File: src/rtl/alu_pkg.sv
// Package: alu_pkg
//   Shared ALU-control encodings for the MIPS ALU and its adder.
//   Contents:
//     CTL_*       4-bit operation codes driven by the ALU-control decode
//     ctl_is_sub  true for operations that run the adder in subtract mode
package alu_pkg;

    localparam logic [3:0] CTL_AND = 4'b0000;
    localparam logic [3:0] CTL_OR  = 4'b0001;
    localparam logic [3:0] CTL_ADD = 4'b0010;
    localparam logic [3:0] CTL_SUB = 4'b0110;
    localparam logic [3:0] CTL_SLT = 4'b0111;
    localparam logic [3:0] CTL_NOR = 4'b1100;
    localparam logic [3:0] CTL_XOR = 4'b1101;

    // SLT compares via a-b, so it shares the subtract path with SUB.
    function automatic logic ctl_is_sub(input logic [3:0] ctl);
        return (ctl == CTL_SUB) || (ctl == CTL_SLT);
    endfunction

endpackage

File: src/rtl/alu_addsub.sv
// Module: alu_addsub
//   Shared adder for ADD, SUB and SLT: sum = a + (sub ? ~b : b) + sub,
//   modulo 2^WIDTH.
//   Ports:
//     a, b   in   WIDTH  operands
//     sub    in   1      1 selects a-b, 0 selects a+b
//     sum    out  WIDTH  wrapped result
//     sa     out  1      sign bit of a
//     sb     out  1      sign bit of b (the original operand, not inverted)
//     ovf    out  1      signed overflow of the selected operation
//   Configuration: ovf exists only when ALU_OVF_EN is defined.
module alu_addsub
    import alu_pkg::*;
#(
    parameter int unsigned WIDTH = 32
) (
    input  logic [WIDTH-1:0] a,
    input  logic [WIDTH-1:0] b,
    input  logic             sub,
    output logic [WIDTH-1:0] sum,
    output logic             sa,
    output logic             sb
`ifdef ALU_OVF_EN
    ,
    output logic             ovf
`endif
);

    logic [WIDTH-1:0] b_eff;

    always_comb begin
        b_eff = b ^ {WIDTH{sub}};
        sum   = a + b_eff + WIDTH'(sub);
        sa    = a[WIDTH-1];
        sb    = b[WIDTH-1];
    end

`ifdef ALU_OVF_EN
    // Overflow when the effective operands agree in sign but the result does not.
    always_comb begin
        if (sub)
            ovf = (sa != sb) && (sum[WIDTH-1] != sa);
        else
            ovf = (sa == sb) && (sum[WIDTH-1] != sa);
    end
`endif

endmodule

File: src/rtl/mips_alu.sv
// Module: mips_alu
//   32-bit MIPS-style integer ALU with combinational result/zero flag and a
//   one-cycle registered copy for pipelined consumers.
//   Ports:
//     clk    in   1      clock (registered outputs only)
//     rst_n  in   1      synchronous active-low reset
//     ctl    in   4      operation select (alu_pkg::CTL_*)
//     a, b   in   WIDTH  operands
//     out    out  WIDTH  combinational result (0 for unused ctl codes)
//     z      out  1      1 iff out == 0
//     out_q  out  WIDTH  out registered (reset 0)
//     z_q    out  1      z registered (reset 1)
//     ovf    out  1      signed overflow for ADD/SUB   (ALU_OVF_EN only)
//     ovf_q  out  1      ovf registered (reset 0)      (ALU_OVF_EN only)
//   Configuration macro: ALU_OVF_EN adds the ovf/ovf_q ports.
module mips_alu
    import alu_pkg::*;
#(
    parameter int unsigned WIDTH = 32
) (
    input  logic             clk,
    input  logic             rst_n,
    input  logic [3:0]       ctl,
    input  logic [WIDTH-1:0] a,
    input  logic [WIDTH-1:0] b,
    output logic [WIDTH-1:0] out,
    output logic             z,
    output logic [WIDTH-1:0] out_q,
    output logic             z_q
`ifdef ALU_OVF_EN
    ,
    output logic             ovf,
    output logic             ovf_q
`endif
);

    logic [WIDTH-1:0] sum;
    logic             sa;
    logic             sb;
    logic             less;
`ifdef ALU_OVF_EN
    logic             add_ovf;
`endif

    alu_addsub #(
        .WIDTH(WIDTH)
    ) u_addsub (
        .a  (a),
        .b  (b),
        .sub(ctl_is_sub(ctl)),
        .sum(sum),
        .sa (sa),
        .sb (sb)
`ifdef ALU_OVF_EN
        ,
        .ovf(add_ovf)
`endif
    );

    // Signed less-than that survives overflow of a-b: differing signs decide
    // directly, otherwise the difference cannot overflow and its sign is exact.
    always_comb begin
        less = (sa != sb) ? sa : sum[WIDTH-1];
    end

    always_comb begin
        out = '0;
        unique case (ctl)
            CTL_AND: out = a & b;
            CTL_OR:  out = a | b;
            CTL_ADD: out = sum;
            CTL_SUB: out = sum;
            CTL_SLT: out = WIDTH'(less);
            CTL_NOR: out = ~(a | b);
            CTL_XOR: out = a ^ b;
            default: out = '0;
        endcase
        z = (out == '0);
    end

`ifdef ALU_OVF_EN
    always_comb begin
        ovf = ((ctl == CTL_ADD) || (ctl == CTL_SUB)) ? add_ovf : 1'b0;
    end
`endif

    always_ff @(posedge clk) begin
        if (!rst_n) begin
            out_q <= '0;
            z_q   <= 1'b1;
`ifdef ALU_OVF_EN
            ovf_q <= 1'b0;
`endif
        end else begin
            out_q <= out;
            z_q   <= z;
`ifdef ALU_OVF_EN
            ovf_q <= ovf;
`endif
        end
    end

endmodule

File: config.mk
export PLATFORM = ihp-sg13g2
export DESIGN_NAME = mips_alu
export DESIGN_NICKNAME = d
export VERILOG_FILES = /design/src/rtl/alu_pkg.sv /design/src/rtl/alu_addsub.sv /design/src/rtl/mips_alu.sv
export SDC_FILE = /design/constraint.sdc
export NUM_CORES = 1
export LEC_CHECK = 0
export ABC_CLOCK_PERIOD_IN_PS = 4850
export BUFFER_PORTS_ARGS = -buffer_cell sg13g2_buf_1
export CORE_UTILIZATION = 40
export CTS_CLUSTER_SIZE = 5
export DETAILED_ROUTE_END_ITERATION = 12
export GPL_TIMING_DRIVEN = 0
export PLACE_DENSITY = 0.72
export SYNTH_ARGS = -nofsm -noshare
export SYNTH_HDL_FRONTEND = slang
export SYNTH_SLANG_ARGS = --single-unit
File: constraint.sdc
create_clock -name clk -period 4.85 [get_ports clk]
set_input_delay 1.455 -clock clk [delete_from_list [all_inputs] [get_ports clk]]
set_output_delay 1.455 -clock clk [all_outputs]
set_load 0.05 [all_outputs]
* Word-level counts from Yosys, hierarchy flattened *
Index checks and enable logic that the tools add are counted.

cells by class
  reduce and logical (&&, ||, !) cells = 4
  $add $sub $neg = 2
  bitwise logic cells = 5
  eq/ne operators = 7
  mux-type cells = 2

operators with widths
  kind                                                  number
  case mux 32 bit (6 select lines)                      1
  XOR 32 bit                                            2
  adder 32 x 1 -> 32 bit                                1
  adder 32 bit                                          1
  AND 32 bit                                            1
  zero test 32 bit                                      1
  inverter 32 bit                                       1
  bitwise OR 32 bit                                     1
  equality test 4 x 3 -> 1 bit (second input constant)  2
  equality test 4 bit (second input constant)           2
  equality test 4 x 1 -> 1 bit (second input constant)  1
  equality test 4 x 2 -> 1 bit (second input constant)  1
  zero test 4 bit                                       1
  OR reduction 2 bit                                    1
  logical OR 1 bit                                      1
  2-to-1 mux 1 bit                                      1
  != test 1 bit                                         1

word-level totals
  output and inout port bits = 66
  logic and storage cells = 22
  bits in registers = 33

* Longest topological paths before layout *
Gate-level depths: netlist of the first run.

  depth after elaboration = 8
  mapped depth = 20
  mapped depth without buffers = 13

* Modules after synthesis *
Synthesis of the first run repeated with hierarchy kept, for this count alone.

unflattened totals
  cell total of the unflattened synthesis = 1085
  area, all modules = 11815.2 um2

by module, submodules not included
  module      cells each  area an instance (um2)  times used
  alu_addsub  675         6677.4                  1
  mips_alu    410         5137.7                  1

* Worst setup path after synthesis of the first run *
Ideal clock, no wire load.

  path type = input to output
  start point = input ctl[2]
  end point = output z
  stages on the path = 17
  arrival = 4.178 ns
  setup slack = -0.783 ns
  required time = 3.395 ns
  buffers on the path = 4
  cells stage by stage = buf_8 -> nand3b_1 -> buf_8 -> buf_16 -> buf_16 -> xnor2_1 -> o21ai_1 -> a221oi_1 -> nand3_1 -> o21ai_1 -> a21oi_1 -> nand4_1 -> nand4_1 -> or4_1 -> nor4_2 -> nand4_1 -> nor2_1

between the ends
  elaborated cells between the ends (all ways) = 15

RTL lines
  element                             RTL line                       text
  start: declaration                  mips_alu.sv:23                 input logic [3:0] ctl,
  equality test 4 x 3 -> 1 bit        alu_pkg.sv:18, mips_alu.sv:68
  logical OR 1 bit                    alu_pkg.sv:18                  return (ctl == CTL_SUB) || (ctl == CTL_SLT);
  XOR 32 bit                          alu_addsub.sv:32               b_eff = b ^ {WIDTH{sub}};
  adder 32 bit                        alu_addsub.sv:33               sum = a + b_eff + WIDTH'(sub);
  adder 32 x 1 -> 32 bit              alu_addsub.sv:33
  case mux 32 bit (6 select lines) *  mips_alu.sv:68                 unique case (ctl)
  net out[20]                         mips_alu.sv:26                 output logic [WIDTH-1:0] out,
  zero test 32 bit *                  mips_alu.sv:78                 z = (out == '0);
  end: declaration                    mips_alu.sv:27                 output logic z,

The timed path passes the listed nets; every way through them passes the cells marked *.

* Worst setup path after layout of the first run *
  start point = input ctl[3]
  end point = output z

between the ends
  longest elaborated chain between the ends = 8
  elaborated cells between the ends (all ways) = 15

ends and longest elaborated chain
  element                             RTL line                       text
  equality test 4 x 3 -> 1 bit        alu_pkg.sv:18, mips_alu.sv:68
  logical OR 1 bit                    alu_pkg.sv:18
  XOR 32 bit                          alu_addsub.sv:32
  adder 32 bit                        alu_addsub.sv:33
  adder 32 x 1 -> 32 bit              alu_addsub.sv:33
  2-to-1 mux 1 bit                    mips_alu.sv:63                 less = (sa != sb) ? sa : sum[WIDTH-1];
  case mux 32 bit (6 select lines) *  mips_alu.sv:68
  zero test 32 bit *                  mips_alu.sv:78

Mark *: on every way between the ends. The rest lies on a longest branch, timed or not.

==> results.toml, run 1 <==
[sta]
setup_viol = 21
slew-limit-headroom = 0.889
min_period_ns = 5.66
worst_pin_slew_ns = 0.279
hold_violations = 0
drv_fanout = 0
tns_ns = -7.00
grt_setup_unrepaired = "yes"
fin_ws_ns = -0.811
fmax_mhz = 177
slew_violations = 0
post-route-period-util = 1.17

[finish]
fin_nets = 1549
area_growth_pct = 34.3
antenna_cells = 0
final_common_cell = "buf_1"
final_cell_mix = "buf_1 (303), o21ai_1 (167), nand2_1 (75), nor2_1 (74), xnor2_1 (66)"
drive_gt1_frac = 0.128
instances_no_fill = 1484
fillCellCount = 1824

[placed_design]
port_buffers = 85
place.gp.congestion = 0.530
dp_worst_setup_slack_ns = -2.70
place_inst = 1346
hpwlAfterDp_um = 34000

[global_routing]
first_global_vias = 8780
grt.overflow.total = 0
grt_pass1_wl_um = 64100
grt_start_max_net_pins = 9
grt.total_usage = 0.124
antenna_found_initial = 0

[pwr]
pwr-share-clk = 0.167
power.total_uw = 1340
p_sw_frac = 0.381
pwr-share-comb = 0.541
p_leak_uw = 0.976
ir_drop_v = 0.00125
internal-power_uw = 827
p_seq_frac = 0.292
powerDensity_nw_per_um2 = 79.5
switchingPower_uw = 510

[route]
dr_wl_metal4_um = 5250
wl_metal3_um = 19400
ant_nets = 0
wire_per_inst_um = 29.7
initialDrtViolationCount = 879
routed_via_density = 6.62
drt-total-wl_um = 44100
drc = 0
wl_metal2_um = 19300
firstDrtPassIters = 4
top_layer = "Metal5"
vias = 9826

[clocking]
cts_sinks = 33
htreeDepth = 3
cts_buffers = 9
cts_tree = "done"
clock_path_buffers = 2
root_buffer = "buf_8"
cts_hold_buf = 0
path_clk_slew_ns = 0.03

[floorplanning]
dieArea_um2 = 44900
core_area_um2 = 30700
num_rows = 46
io_pins = 136
nWellTaps = 0
fp.dieH_um = 212
initial_core_util = 0.408
die_x_um = 212

[critical_path]
critPathMaxFanout = 6
critPathArrivalTime_ns = 4.21
crit_type = "in2out"
worstSetupStartpointType = "input port"
end_kind = "output port"
required_ns = 3.39

[logic_synthesis]
seq_area_frac_synth = 0.129
yosys_warnings = 1
synth_cells = 1141
avgSynthCellArea_um2 = 11.0
synth-seq-cells = 33
yosysUniqueCellTypes = 33
synth_area_um2 = 12500

[status]
outcome = "complete, but fails checks"
failed_checks = "setup timing"

[hold_path]
min_path_type = "in2reg"

[job]
drv_cap = 0
[flip-flops by register name (all words and copies together) (netlist names)]
signal,count
out_q,32
z_q,1
[path summary, 6_finish.rpt]
check,startpoint,endpoint,slack (ns),cells after the start
max,ctl[3],z,-0.81,24
min,rst_n,out_q[26],1.50,2
[area by class of cell]
class                   count  area (µm²)  share of cell area
flip-flops and latches     33        1620              0.0961
plain buffers             130        1370              0.0817
inverters                  63         356              0.0211
clock inverters             7        38.1             0.00227
clock buffers               9         212              0.0126
multi-input cells         912        9660               0.575
repair buffers            297        3320               0.197
tie cells                  33         240              0.0142
[synth_stat cells]
cell	count	area, µm²
a21o_1	33	419
a21oi_1	67	608
a21oi_2	2	29.0
a221oi_1	32	464
a22oi_1	46	499
and2_1	47	426
and3_1	6	76.2
and4_1	5	72.6
buf_1	108	784
buf_16	2	90.7
buf_2	16	145
buf_4	4	58.1
buf_8	2	47.2
dfrbpq_1	33	1620
inv_1	63	343
mux2_1	21	381
nand2_1	81	588
nand2b_1	17	154
nand3_1	58	526
nand3b_1	10	127
nand4_1	20	218
nor2_1	79	573
nor2b_1	26	236
nor3_1	25	227
nor4_1	7	76.2
nor4_2	2	43.5
o21ai_1	167	1520
or2_1	28	254
or3_1	10	127
or4_1	5	72.6
tiehi	1	7.26
xnor2_1	66	958
xor2_1	52	755
[routing by layer]
layer | vias to the layer above | track usage
Metal1 | 4612 | -
Metal2 | 4465 | 0.300
Metal3 | 724 | 0.194
Metal4 | 25 | 0.0149
Metal5 | - | 0
[worst max-delay path: stages]
cell      delay (ns)
buf_16          0.06
nand3b_1        0.13
buf_8           0.11
buf_16          0.07
buf_16          0.08
buf_1           0.08
buf_8           0.08
mux2_1          0.11
mux2_1          0.11
a221oi_1        0.18
buf_2           0.14
nand3_1         0.08
o21ai_1         0.11
buf_2           0.13
buf_8           0.09
xnor2_1         0.09
o21ai_1         0.14
a21oi_1         0.13
nand4_1         0.20
nor4_2          0.22
nand4_1         0.14
buf_2           0.12
nor2_2          0.07
buf_8           0.10
[timing repair]
action / CTS / global route
cloned: 0 / 0
setup endpoints to repair: 45 / 29
gates resized for setup: 194 / 65
setup buffers: 95 / 52
pin swaps: 62 / 60
[kinds of logic after synthesis]
group,share of synthesized area
muxes,0.0304
other,0.000580
xor gates and xnor gates,0.137
AOI/OAI and AO/OA,0.282
and+or+nand+nor,0.303
buffers and inverters,0.117
DFF,0.129
[power by group through the flow]
stage / Sequential, µW / Clock, µW / Combinational (µW)
after floorplan: 420 / 0 / 387
after global placement: 393 / 0 / 531
after detailed placement: 394 / 0 / 563
after CTS: 391 / 223 / 663
after global routing: 392 / 239 / 769
final: 391 / 223 / 723
[per-stage QoR]
stage | cell area [µm²] | util | hold WS, ns
final | 16800 | 0.547 | 1.50
after global routing | 16800 | 0.547 | 1.51
after CTS | 16200 | 0.526 | 1.49
after detailed placement | 14100 | 0.458 | 1.68
after global placement | 13400 | 0.437 | 1.66
after floorplan | 12800 | - | 1.64
Note: power is estimated with default switching activity, not from simulation.
==> run 2: changes to the inputs <==
--- a/config.mk
+++ b/config.mk
@@ -7,6 +7,7 @@
 export LEC_CHECK = 0
 export ABC_CLOCK_PERIOD_IN_PS = 4850
 export BUFFER_PORTS_ARGS = -buffer_cell sg13g2_buf_1
+export CAP_MARGIN = 10
 export CORE_UTILIZATION = 40
 export CTS_CLUSTER_SIZE = 5
 export DETAILED_ROUTE_END_ITERATION = 12
@@ -15,3 +16,4 @@
 export SYNTH_ARGS = -nofsm -noshare
 export SYNTH_HDL_FRONTEND = slang
 export SYNTH_SLANG_ARGS = --single-unit
+export TNS_END_PERCENT = 10
==> results.toml, run 2 (synthesis gave the netlist of run 1 again) <==
[global_routing]
first_global_vias = 9113
grt.total_usage = 0.128
grt_start_max_net_pins = 9
grt_pass1_wl_um = 65300
grt.overflow.total = 0
antenna_found_initial = 0

[sta]
fmax_mhz = 174
setup_viol = 24
tns_ns = -9.04
slew-limit-headroom = 0.875
slew_violations = 0
drv_fanout = 0
worst_pin_slew_ns = 0.313
fin_ws_ns = -0.883
hold_ws_ns = 1.51
hold_violations = 0
post-route-period-util = 1.18
min_period_ns = 5.73
grt_setup_unrepaired = "yes"

[critical_path]
cp_num_buf_inv = 9
cpLargestDelayFamily = "buffers and inverters"
crit_slowest_cell = "a221oi_1"
end_kind = "output port"
worstSetupStartpointType = "input port"
path_depth = 22
path_cells = "buf_16, nand3b_1, buf_8, buf_1, xor2_1, buf_1, nor2_2, o21ai_1, buf_2, nand3_1, buf_2, a21oi_2, buf_1, or4_1, a221oi_1, mux2_1, or3_1, nor4_2, nand4_1, buf_2, nor2_2, buf_8"
critPathMaxFanout = 7
startpoint = "ctl[3]"
cp_slowest_stage_delay_ns = 0.26
crit_type = "in2out"
critPathArrivalTime_ns = 4.28
endpoint = "z"
required_ns = 3.39

[clocking]
clock_path_buffers = 2
cts_tree = "done"
cts_sinks = 33
path_clk_slew_ns = 0.03
htreeDepth = 3
root_buffer = "buf_8"
cts_buffers = 9

[status]
failed_checks = "setup timing"
outcome = "complete, but fails checks"

[floorplanning]
fp.dieH_um = 212
dieArea_um2 = 44900
core_area_um2 = 30700
initial_core_util = 0.408
nWellTaps = 0
io_pins = 136
die_x_um = 212
num_rows = 46

[finish]
final_cell_mix = "buf_1 (322), o21ai_1 (167), nand2_1 (78), nor2_1 (76), inv_1 (67)"
antenna_cells = 0
largest_registers = "out_q: 32 flops, z_q: 1 flops"
drive_gt1_frac = 0.112
fin_nets = 1568
area_growth_pct = 31.9
instances_no_fill = 1503
largest_reg_flops = 32
fin_util = 0.538
top_register = "out_q"
final_common_cell = "buf_1"

[pwr]
p_leak_uw = 0.987
power.total_uw = 1310
ir_drop_v = 0.00165
powerDensity_nw_per_um2 = 79.4

[route]
initialDrtViolationCount = 1121
wire_per_inst_um = 29.1
vias = 9838
drt-total-wl_um = 43800
routed_via_density = 6.55
firstDrtPassIters = 5
ant_nets = 0
drc = 0

[placed_design]
port_buffers = 85
place.gp.congestion = 0.532
hpwlAfterDp_um = 33300
place_inst = 1346

[job]
drv_cap = 0

[hold_path]
min_path_type = "in2reg"
## run 2: worst min-delay path by stage
stage,start,to,slack [ns],depth (start not counted)
final,rst_n,out_q[12],1.51,2
after global routing,rst_n,out_q[15],1.50,2
after CTS,rst_n,out_q[12],1.49,2
after detailed placement,rst_n,out_q[12],1.67,2
after global placement,rst_n,out_q[12],1.66,2
after floorplan,rst_n,out_q[12],1.64,2
## run 2: per-stage QoR
step           setup slack (ns)  instance area [µm²]
2_1_floorplan            -0.583                12800
5_1_grt                   -1.05                16500
6_report                 -0.883                16500
4_1_cts                  -0.753                16400
3_5_place_dp              -2.63                14000
3_3_place_gp              -1.17                13400
## run 2: area by class of cell
type                            count  area (µm²)
Tie cell                           33         240
Buffer                            131        1310
Inverter                           63         352
Timing Repair Buffer              315        3170
Sequential cell                    33        1620
Fill cell                        1820       14200
Multi-Input combinational cell    912        9570
Clock inverter                      7        38.1
Clock buffer                        9         212
## run 2: what timing repair did
action / in CTS / in global routing
pin swaps: 51 / 39
hold buffers: 0 / 0
setup buffers: 148 / 25
gates resized for setup: 170 / 47
endpoints found under the setup margin: 47 / 32
## run 2: power breakdown
part | internal, µW | total [µW] | switching, µW
Sequential | 389 | 391 | 2.34
Combinational | 276 | 695 | 419
Clock | 140 | 224 | 83.0
## run 2: routing by layer
metal / track usage / vias up / wire length (µm)
Metal4: 0.0242 / 13 / 5480
Metal1: - / 4646 / -
Metal3: 0.197 / 728 / 19400
Metal5: 0 / - / 72
Metal2: 0.303 / 4451 / 18800
